## config.mk

```make
export PLATFORM = ihp-sg13g2
export DESIGN_NAME = fp32_maxmin_reduce
export DESIGN_NICKNAME = d
export VERILOG_FILES = /design/src/rtl/fp32_maxmin_reduce.sv
export SDC_FILE = /design/constraint.sdc
export NUM_CORES = 1
export LEC_CHECK = 0
export BUFFER_PORTS_ARGS = -buffer_cell sg13g2_buf_4
export CAP_MARGIN = 10
export CORE_MARGIN = 20
export CORE_UTILIZATION = 29
export CTS_CLUSTER_SIZE = 4
export DETAILED_ROUTE_END_ITERATION = 10
export PLACE_DENSITY = 0.5
export SETUP_SLACK_MARGIN = 0.5
export SYNTH_ARGS = -nofsm -noshare
export SYNTH_HDL_FRONTEND = slang
export SYNTH_SLANG_ARGS = --single-unit
export TNS_END_PERCENT = 1
```

## constraint.sdc

```tcl
create_clock -name clk -period 2.6 [get_ports clk]
set_clock_uncertainty 0.1 [all_clocks]
set_input_delay 0.26 -clock clk [delete_from_list [all_inputs] [get_ports clk]]
set_output_delay 0.26 -clock clk [all_outputs]
set_load 0.03 [all_outputs]
```

## src/rtl/fp32_maxmin_reduce.sv

```systemverilog
// ---------------------------------------------------------------------------
// fp32_maxmin_reduce
//
// Streaming max/min reduction controller. It accepts a packet of FP32
// elements on a valid/ready stream. For every element after the first, it
// issues one compare (running accumulator vs. new element) to an external
// registered FP32 max/min comparator and waits for the result. When the
// packet ends, it presents the reduced value and the element count on a
// valid/ready output.
//
// Optional feature macro: FP32_REDUCE_NAN_STICKY_EN
//   When defined, the block tracks a sticky NaN flag. The flag is set by a
//   NaN first element or by a NaN comparator result. While the flag is set,
//   elements are only counted and are not compared, and m_data reads as
//   0xFFFFFFFF.
//
// Parameters:
//   CNT_W        width of the element counter and m_count (saturating)
//   CMP_TIMEOUT  cycles spent in WAIT without a result before the packet is
//                aborted with m_err (must be >= 1)
//
// Ports:
//   clk, rst            clock; synchronous active-high reset
//   i_is_max            1 = max, 0 = min; latched with the first element
//   s_valid/s_ready     input element handshake
//   s_data, s_last      FP32 element, last-of-packet marker
//   cmp_valid           one-cycle compare request to the comparator
//   cmp_is_max          compare mode
//   cmp_a, cmp_b        accumulator operand, new-element operand
//   cmp_result_valid    comparator result strobe (one cycle after cmp_valid)
//   cmp_result          comparator result
//   m_valid/m_ready     result handshake
//   m_data, m_count     reduced value, element count
//   m_err               packet was aborted on comparator timeout
// ---------------------------------------------------------------------------
module fp32_maxmin_reduce #(
   parameter int CNT_W       = 16,
   parameter int CMP_TIMEOUT = 15
) (
   input  logic             clk,
   input  logic             rst,
   input  logic             i_is_max,
   input  logic             s_valid,
   output logic             s_ready,
   input  logic [31:0]      s_data,
   input  logic             s_last,
   output logic             cmp_valid,
   output logic             cmp_is_max,
   output logic [31:0]      cmp_a,
   output logic [31:0]      cmp_b,
   input  logic             cmp_result_valid,
   input  logic [31:0]      cmp_result,
   output logic             m_valid,
   input  logic             m_ready,
   output logic [31:0]      m_data,
   output logic [CNT_W-1:0] m_count,
   output logic             m_err
);

   // The timer counts 0 .. CMP_TIMEOUT-1 while in WAIT, so WAIT lasts
   // exactly CMP_TIMEOUT cycles when no result arrives.
   localparam int TMR_W = (CMP_TIMEOUT < 2) ? 1 : $clog2(CMP_TIMEOUT);
   localparam logic [TMR_W-1:0] TMR_MAX = TMR_W'(CMP_TIMEOUT - 1);

   typedef enum logic [1:0] {
      S_IDLE,
      S_ACCUM,
      S_WAIT,
      S_DONE
   } state_t;

   state_t            state_q, state_d;
   logic [31:0]       acc_q;
   logic [CNT_W-1:0]  count_q;
   logic              mode_q;
   logic              last_pend_q;
   logic [TMR_W-1:0]  timer_q;
   logic              err_q;
   logic              xfer;
   logic              timer_hit;
   logic [CNT_W-1:0]  count_inc;

`ifdef FP32_REDUCE_NAN_STICKY_EN
   logic              nan_q;

   function automatic logic is_nan(input logic [31:0] d);
      return (d[30:23] == 8'hFF) && (d[22:0] != 23'd0);
   endfunction
`endif

   assign xfer      = s_valid & s_ready;
   assign timer_hit = (timer_q == TMR_MAX);
   // The count saturates at all-ones instead of wrapping.
   assign count_inc = (count_q == '1) ? count_q : count_q + CNT_W'(1);

   // -------------------------------------------------------------------------
   // State register
   // -------------------------------------------------------------------------
   // NOTE: state is updated with non-blocking assignments so that every flop
   // samples the pre-edge values; blocking assignments here would create
   // order-dependent simulation races.
   always_ff @(posedge clk) begin
      if (rst) state_q <= S_IDLE;
      else     state_q <= state_d;
   end

   // -------------------------------------------------------------------------
   // Next state and handshake outputs
   // -------------------------------------------------------------------------
   // NOTE: every signal written here gets a default value first. A path that
   // left a signal unassigned would infer a latch.
   always_comb begin
      state_d = state_q;
      s_ready = 1'b0;
      m_valid = 1'b0;
      unique case (state_q)
         S_IDLE: begin
            s_ready = 1'b1;
            if (xfer) state_d = s_last ? S_DONE : S_ACCUM;
         end
         S_ACCUM: begin
            s_ready = 1'b1;
            if (xfer) begin
`ifdef FP32_REDUCE_NAN_STICKY_EN
               // With a NaN already seen, elements are only counted here.
               if (nan_q) state_d = s_last ? S_DONE : S_ACCUM;
               else       state_d = S_WAIT;
`else
               state_d = S_WAIT;
`endif
            end
         end
         S_WAIT: begin
            // A result in the final timer cycle still wins over the abort.
            if (cmp_result_valid) state_d = last_pend_q ? S_DONE : S_ACCUM;
            else if (timer_hit)   state_d = S_DONE;
         end
         S_DONE: begin
            m_valid = 1'b1;
            if (m_ready) state_d = S_IDLE;
         end
         default: state_d = S_IDLE;
      endcase
   end

   // -------------------------------------------------------------------------
   // Datapath, compare request and status registers
   // -------------------------------------------------------------------------
   always_ff @(posedge clk) begin
      if (rst) begin
         acc_q       <= '0;
         count_q     <= '0;
         mode_q      <= 1'b0;
         last_pend_q <= 1'b0;
         timer_q     <= '0;
         err_q       <= 1'b0;
         cmp_valid   <= 1'b0;
         cmp_is_max  <= 1'b0;
         cmp_a       <= '0;
         cmp_b       <= '0;
`ifdef FP32_REDUCE_NAN_STICKY_EN
         nan_q       <= 1'b0;
`endif
      end else begin
         // The compare request is a single-cycle pulse.
         cmp_valid <= 1'b0;
         unique case (state_q)
            S_IDLE: begin
               if (xfer) begin
                  acc_q   <= s_data;
                  mode_q  <= i_is_max;
                  count_q <= CNT_W'(1);
`ifdef FP32_REDUCE_NAN_STICKY_EN
                  nan_q   <= is_nan(s_data);
`endif
               end
            end
            S_ACCUM: begin
               if (xfer) begin
`ifdef FP32_REDUCE_NAN_STICKY_EN
                  if (nan_q) begin
                     count_q <= count_inc;
                  end else begin
                     cmp_a       <= acc_q;
                     cmp_b       <= s_data;
                     cmp_is_max  <= mode_q;
                     cmp_valid   <= 1'b1;
                     last_pend_q <= s_last;
                     timer_q     <= '0;
                  end
`else
                  cmp_a       <= acc_q;
                  cmp_b       <= s_data;
                  cmp_is_max  <= mode_q;
                  cmp_valid   <= 1'b1;
                  last_pend_q <= s_last;
                  timer_q     <= '0;
`endif
               end
            end
            S_WAIT: begin
               if (!timer_hit) timer_q <= timer_q + TMR_W'(1);
               if (cmp_result_valid) begin
                  acc_q   <= cmp_result;
                  count_q <= count_inc;
`ifdef FP32_REDUCE_NAN_STICKY_EN
                  if (is_nan(cmp_result)) nan_q <= 1'b1;
`endif
               end else if (timer_hit) begin
                  err_q <= 1'b1;
               end
            end
            S_DONE: begin
               if (m_ready) begin
                  err_q <= 1'b0;
`ifdef FP32_REDUCE_NAN_STICKY_EN
                  nan_q <= 1'b0;
`endif
               end
            end
            default: ;
         endcase
      end
   end

   // -------------------------------------------------------------------------
   // Result outputs (held stable while waiting in DONE)
   // -------------------------------------------------------------------------
`ifdef FP32_REDUCE_NAN_STICKY_EN
   assign m_data  = nan_q ? 32'hFFFF_FFFF : acc_q;
`else
   assign m_data  = acc_q;
`endif
   assign m_count = count_q;
   assign m_err   = err_q;

endmodule

```

==> results of run 1 <==
how the worst max path moves through the flow:
| stage | from | to | slack [ns] | cells past startpoint |
|---|---|---|---|---|
| floorplan | m_count[0] | m_count[10] | 1.22 | 7 |
| global placement | state_q[0] | cmp_b[10] | 0.88 | 8 |
| detailed placement | state_q[0] | cmp_b[20] | 0.86 | 8 |
| CTS | state_q[0] | cmp_b[24] | 0.86 | 8 |
| global route | state_q[0] | cmp_b[17] | 0.72 | 8 |
| finish | s_valid | cmp_b[11] | 0.87 | 9 |
layer usage:
layer / vias to the layer above / share of wire / track usage
Metal3: 30 / 0.43 / 0.108
Metal4: 0 / 0.0083 / 0
Metal5: - / 0 / 0
Metal2: 2390 / 0.56 / 0.176
Metal1: 2925 / - / -
worst max-delay path, cell delays in order:
cell,delay (ns)
sg13g2_dlygate4sd3_1,0.38
sg13g2_buf_4,0.08
sg13g2_nand2b_1,0.12
sg13g2_or2_1,0.25
sg13g2_buf_1,0.21
sg13g2_buf_1,0.20
sg13g2_buf_1,0.20
sg13g2_nand2_1,0.08
sg13g2_a21oi_1,0.08
layout make-up:
class | count | area, sq um
clock inverters | 5 | 27.2
inverters | 9 | 49.0
repair buffers | 285 | 3750
flip-flops and latches | 123 | 6030
multi-input cells | 449 | 4150
clock buffers | 49 | 1500
fillers | 2194 | 19900
tie cells | 123 | 893
repair_timing:
action / in CTS / in global routing
setup endpoints to repair: 0 / 0
hold buffers: 36 / 0
hold endpoints to repair: 36 / 0
gates resized for setup: 0 / 0
flip-flops by register name, summed over array words and instances, names as in the netlist:
register	flops
cmp_is_max	1
m_count	16
mode_q	1
last_pend_q	1
state_q	2
timer_q	4
cmp_b	32
cmp_a	32
m_err	1
cmp_valid	1
m_data	32
kinds of logic (layout without fill, tap and decap cells):
logic type	after synthesis	count (layout)
muxes	33	33
and+or+nand+nor	301	301
AOI/OAI and AO/OA	111	111
other	1	123
buffers and inverters	62	348
xor gates and xnor gates	4	4
DFF	123	123
metrics by stage:
| step | setup WS (ns) | util | power [mW] | hold WS [ns] | instances |
|---|---|---|---|---|---|
| CTS | 0.857 | 0.452 | 6.31 | 0.0416 | 1043 |
| global route | 0.719 | 0.452 | 6.50 | 0.0442 | 1043 |
| detailed placement | 0.857 | 0.394 | 3.70 | 0.193 | 953 |
| global placement | 0.879 | 0.394 | 3.70 | 0.191 | 953 |
| floorplan | 1.22 | - | 3.33 | 0.174 | 757 |
| finish | 0.874 | 0.452 | 6.25 | 0.0652 | 1043 |
cell usage after synthesis (2+ instances only):
master,instances,area share
sg13g2_xor2_1,2,0.0027
sg13g2_dfrbpq_1,123,0.56
sg13g2_nand4_1,6,0.0061
sg13g2_nor2_1,79,0.053
sg13g2_xnor2_1,2,0.0027
sg13g2_buf_1,29,0.020
sg13g2_inv_1,9,0.0046
sg13g2_nand2_1,138,0.093
sg13g2_buf_4,9,0.012
sg13g2_nand2b_1,2,0.0017
sg13g2_and3_1,3,0.0035
sg13g2_a21oi_1,89,0.075
sg13g2_buf_2,12,0.010
sg13g2_nor2b_1,3,0.0025
sg13g2_or4_1,3,0.0040
sg13g2_nor3_1,37,0.031
sg13g2_mux2_1,33,0.056
sg13g2_o21ai_1,15,0.013
sg13g2_a21o_1,2,0.0024
sg13g2_and2_1,7,0.0059
sg13g2_nand3_1,6,0.0051
sg13g2_nor3_2,2,0.0030
sg13g2_nand3b_1,4,0.0047
sg13g2_a21oi_2,2,0.0027
sg13g2_and4_1,7,0.0094
sg13g2_buf_8,3,0.0066
sg13g2_a22oi_1,2,0.0020
report_power, final:
part	internal, mW	switching, mW	total (mW)
logic	0.374	0.481	0.855
clock network	1.83	0.728	2.55
registers	2.77	0.0737	2.84
cell usage in the layout (no fill, tap or decap), drive strengths merged:
cell | synthesis | routed
inv | 9 | 14
nand4 | 6 | 6
tiehi | 1 | 123
xnor2 | 2 | 2
nor2b | 4 | 4
dlygate4sd3 | 0 | 36
or2 | 1 | 1
or4 | 3 | 3
buf | 53 | 298
nand2b | 2 | 2
a21oi | 91 | 91
and4 | 7 | 7
and2 | 7 | 7
nor2 | 79 | 79
xor2 | 2 | 2
nand2 | 138 | 138
nor3 | 39 | 39
nor4 | 2 | 2
a21o | 2 | 2
nand3b | 4 | 4
a221oi | 1 | 1
dfrbpq | 123 | 123
o21ai | 15 | 15
mux2 | 33 | 33
and3 | 3 | 3
a22oi | 2 | 2
nand3 | 6 | 6
==> results.toml, run 1 <==
[outcome]
status = "complete, but fails checks"
failing_checks = "fanout limit"

[sta]
post-route-min-period_ns = 1.73
timing.max_slew.rel_slack = 0.860
timing.final.max_slew_violations = 0
final_min_period_over_clock_period = 0.664
setup_repair_after_global_routing_missed_its_margin = "false"
fin_tns_setup_ns = 0
max_freq_mhz = 579
finalSetupViolCount = 0
finalHoldViolCount = 0
max_slew.worst_pin.slew_ns = 0.351
drv_fanout = 1

[clock_tree]
htreeDepth = 5
post-cts-setup-buffers = 0
cts_max_path_buffers = 3
cts_tree = "done"
clock_latency_ns = 0.36
cts_num_sinks = 123
cts_root_buf = "sg13g2_buf_8"
cts_buffer_count = 49
worst_setup_hold_path_clk_slew_ns = 0.02

[detailed_routing]
vias = 5345
post_drt_via_cell_ratio = 5.12
routed_wirelength_um = 28000
drt-pass1-iter-count = 4
remaining_drc_errors = 0
wirelength_metal2_um = 15800
detailroute.wirelength.metal4_um = 231
metal3_routed_wirelength_um = 12000
avgRoutedWirePerCell_um = 26.8
first_iter_violations = 219
route.antenna.remaining_nets = 0

[global_routing]
grt_pass1_wl_um = 42200
grt_max_degree = 17
grt_pass1_vias = 5799
number_of_antenna_violations_at_the_first_check_in_global_routing = 0
global_route.overflow_total = 0
grt.total_usage = 0.0690

[die]
fp.dieArea_sq_mm = 0.0541
fp.coreArea_sq_mm = 0.0363
well_tap_count = 0
floorplan.rows = 50
initial_utilization = 0.296
floorplan.die.height_um = 233
fp.dieW_um = 233
top_level_ports = 188

[layout]
area_delta_synth_final_pct = 52.5
final_design_area_no_fill_sq_mm = 0.0164
num_antenna_cells = 0
finalNetCount = 1111
post_route_cells_drive_above_1_share = 0.232

[hold_path]
hp-start = "cmp_result_valid"
whs_endpoint = "m_err"
hold_class = "input port to flop"
worst_hold_path.num_cells = 4

[flow_run]
drv.max_cap_violation_count = 0

[pwr]
pleak_nw = 1360
max-vdd-ir-drop_uv = 5820
power_density_mw_per_mm2 = 381

[place]
dp_hpwl_um = 22100
final_replace_weighted_congestion = 0.543
cell_area_placed_sq_mm = 0.0143
place.port_buffers = 187

[critical_path]
cp.arrival_ns = 1.86
critical_path.reg2reg.endpoint = "cmp_b[11]"
worst_ep_required_time_ns = 2.73
critical_path.startpoint_type = "input port"
r2r_setup_slk_ns = 0.88
timing.setup.critical_path_class = "input port to flop"
critical_path_endpoint_category = "flop"
r2r_cells = 8
path_max_fanout = 8
worst_r2r_startpoint = "state_q[0]"

[logic_synthesis]
synth_simple_gate_area_frac = 0.229
synth-compound-area-share = 0.0962
synth_ff_type = "sg13g2_dfrbpq_1"
ys_warn_count = 1
syn_area_sq_mm = 0.0108
syn-mean-instance-area_sq_um = 16.9
synth.ff_latch_count = 123
synth_cell_types = 33
portion_of_the_post_synthesis_area_used_by_sequential_elements = 0.560
post_synth_inst_count = 635
main_combinational_cell_family_by_area_after_synthesis = "simple AND/OR/NAND/NOR gates"
proportion_of_synthesized_area_in_mux_cells = 0.0557
synth_xor_xnor_area_share = 0.00540
Note: power is estimated with default switching activity, not from simulation.
==> run 2, diff against run 1 <==
--- a/config.mk
+++ b/config.mk
@@ -5,6 +5,7 @@
 export SDC_FILE = /design/constraint.sdc
 export NUM_CORES = 1
 export LEC_CHECK = 0
+export ABC_AREA = 1
 export BUFFER_PORTS_ARGS = -buffer_cell sg13g2_buf_4
 export CAP_MARGIN = 10
 export CORE_MARGIN = 20
==> constraint.sdc (replaced) <==
create_clock -name clk -period 1.75 [get_ports clk]
set_clock_uncertainty 0.1 [all_clocks]
set_input_delay 0.175 -clock clk [delete_from_list [all_inputs] [get_ports clk]]
set_output_delay 0.175 -clock clk [all_outputs]
set_load 0.03 [all_outputs]
==> results.toml, run 2 <==
[outcome]
status = "complete, but fails checks"
failing_checks = "fanout limit"

[logic_synthesis]
synth_top_cell_by_area = "sg13g2_dfrbpq_1"
post_synth_most_frequent_cells = "sg13g2_dfrbpq_1, sg13g2_o21ai_1, sg13g2_inv_1, sg13g2_nand2_1, sg13g2_a21oi_1"
syn-mean-instance-area_sq_um = 15.8
ys_top_cells_by_area = "sg13g2_dfrbpq_1, sg13g2_o21ai_1, sg13g2_a21oi_1"
synth.ff_latch_count = 123
syn_area_sq_mm = 0.0105
yosysMostFrequentCell = "sg13g2_dfrbpq_1"
post_synth_inst_count = 665
synth_cell_types = 25
portion_of_the_post_synthesis_area_used_by_sequential_elements = 0.575
ys_warn_count = 1
synth.top_cell.area_share = 0.575
synth_ff_type = "sg13g2_dfrbpq_1"

[critical_path]
worst_ep_required_time_ns = 1.90
critical_path.reg2reg.endpoint = "m_count[10]"
crit_cells = 13
critPathSlowestCell = "sg13g2_dfrbpq_2"
path_max_fanout = 3
critical_path.cell_chain = "inv_2 > nor3_2 > nand4_1 > nor3_2 > nand3_1 > buf_2 > buf_1 > buf_1 > buf_2 > nand3_1 > nand3_1 > nand2_2 > nor2_2"
cpLargestDelayFamily = "simple AND/OR/NAND/NOR gates"
cp_capture_point = "m_count[10]"
critical_path.startpoint_type = "flop"
critPathMostFrequentCell = "sg13g2_nand3_1"
worst_setup_path_startpoint = "m_count[3]"
critical_path_endpoint_category = "flop"
cp.arrival_ns = 1.68
r2r_cells = 13
critPathBufInv = 5
worst_r2r_startpoint = "m_count[3]"
timing.setup.critical_path_class = "flop to flop"
cp_slowest_stage_delay_ns = 0.20
r2r_setup_slk_ns = 0.22

[place]
final_replace_weighted_congestion = 0.521
place.port_buffers = 187
cell_area_placed_sq_mm = 0.0143
dp_hpwl_um = 20200
placement.setup.worst_slack_ns = 0.107

[global_routing]
global_route.overflow_total = 0
grt_max_degree = 17
number_of_antenna_violations_at_the_first_check_in_global_routing = 0
grt_pass1_wl_um = 40200
grt_pass1_vias = 5843
grt.total_usage = 0.0677

[sta]
timing.final.max_slew_violations = 0
finalHoldViolCount = 0
worst_slack_ns = 0.223
finalSetupViolCount = 0
max_freq_mhz = 655
post-route-min-period_ns = 1.53
max_slew.worst_pin.slew_ns = 0.222
setup_repair_after_global_routing_missed_its_margin = "true"
timing.max_slew.rel_slack = 0.912
final_min_period_over_clock_period = 0.873
fin_tns_setup_ns = 0
drv_fanout = 1

[pwr]
max-vdd-ir-drop_uv = 11800
relative_contribution_of_combinational_cells_to_total_power = 0.129
pleak_nw = 1250
pwr-share-seq = 0.458
power_dissipated_by_switching_net_loads_mw = 1.84
p_int_mw = 7.34
netSwitchingFraction = 0.201
power.clock.fraction = 0.413
power_density_mw_per_mm2 = 537

[die]
well_tap_count = 0
fp.dieArea_sq_mm = 0.0530
initial_utilization = 0.298
fp.dieW_um = 230
floorplan.die.height_um = 230
top_level_ports = 188
fp.coreArea_sq_mm = 0.0351
floorplan.rows = 49

[detailed_routing]
vias = 5465
avgRoutedWirePerCell_um = 23.3
first_iter_violations = 188
detailroute.wirelength.metal4_um = 363
post_drt_via_cell_ratio = 4.79
metal3_routed_wirelength_um = 12500
routed_wirelength_um = 26600
wirelength_metal2_um = 13700
route.antenna.remaining_nets = 0
remaining_drc_errors = 0
drt-pass1-iter-count = 4

[clock_tree]
cts_buffer_count = 49
cts_root_buf = "sg13g2_buf_8"
cts_max_path_buffers = 3
cts_num_sinks = 123
cts_tree = "done"
worst_setup_hold_path_clk_slew_ns = 0.02
htreeDepth = 5
clock_latency_ns = 0.37

[layout]
final_common_cell = "sg13g2_buf_4"
final_design_area_no_fill_sq_mm = 0.0171
area_delta_synth_final_pct = 63.1
post_route_cells_drive_above_1_share = 0.259
num_antenna_cells = 0
top_library_cells_by_usage_in_the_layout_fill_and_taps_aside = "sg13g2_buf_4, sg13g2_tiehi, sg13g2_dfrbpq_1"
filler_cell_count = 2115
finalNetCount = 1209

[flow_run]
drv.max_cap_violation_count = 0

[hold_path]
hold_class = "input port to flop"
==> run 2: final cells by class <==
cell class	instances	area, sq um	share of cell area
clock inverters	5	27.2	0.00159
inverters	96	528	0.0309
tie cells	123	893	0.0522
repair buffers	341	4520	0.265
flip-flops and latches	123	6030	0.353
multi-input cells	404	3590	0.210
clock buffers	49	1500	0.0880
==> run 2: stage by stage <==
step	total power, mW	utilization	hold WS, ns	instances
after floorplan	4.80	-	0.134	787
after global placement	5.32	0.406	0.190	1001
after detailed placement	5.32	0.406	0.192	1001
after CTS	9.28	0.486	0.0166	1140
after global routing	9.55	0.487	0.0170	1141
final	9.19	0.487	0.00973	1141
==> run 2: layer usage <==
layer   part of all wire  GRT usage  vias up
Metal4             0.014    0.00125        0
Metal5                 0          0        -
Metal1                 -          -     3067
Metal3              0.47      0.115       60
Metal2              0.52      0.159     2338
==> run 2: tightest hold or removal path: stages <==
cell            delay (ns)
sg13g2_buf_4          0.08
sg13g2_inv_1          0.09
sg13g2_o21ai_1        0.06
sg13g2_a21oi_1        0.03
==> run 2: how the worst min path moves through the flow <==
| stage | slack (ns) | startpoint | end | cells after the start |
|---|---|---|---|---|
| 3_3_place_gp | 0.19 | cmp_a[18] | cmp_a[18] | 2 |
| 6_report | 0.01 | rst | m_data[21] | 4 |
| 2_1_floorplan | 0.13 | rst | state_q[0] | 1 |
| 5_1_grt | 0.02 | rst | m_data[21] | 4 |
| 3_5_place_dp | 0.19 | mode_q | cmp_is_max | 2 |
| 4_1_cts | 0.02 | rst | m_data[21] | 4 |
==> run 2: cells by family after synthesis <==
group / after synthesis / synth area share
and+or+nand+nor: 223 / 0.184
AOI/OAI and AO/OA: 181 / 0.158
buffers and inverters: 137 / 0.0829
DFF: 123 / 0.575
other: 1 / 0.000692
==> run 2: power by group through the flow <==
stage,Sequential (mW),Clock [mW],Combinational [mW]
6_report,4.21,3.80,1.18
2_1_floorplan,4.38,0,0.415
5_1_grt,4.23,4.02,1.30
3_5_place_dp,4.24,0,1.08
4_1_cts,4.21,3.87,1.20
3_3_place_gp,4.24,0,1.08
==> run 2: what timing repair did <==
action	in CTS	in global routing
gates resized for setup	4	7
hold endpoints to repair	72	0
pin swaps	7	6
hold buffers	70	0
endpoints found under the setup margin	115	122
setup buffers	15	1
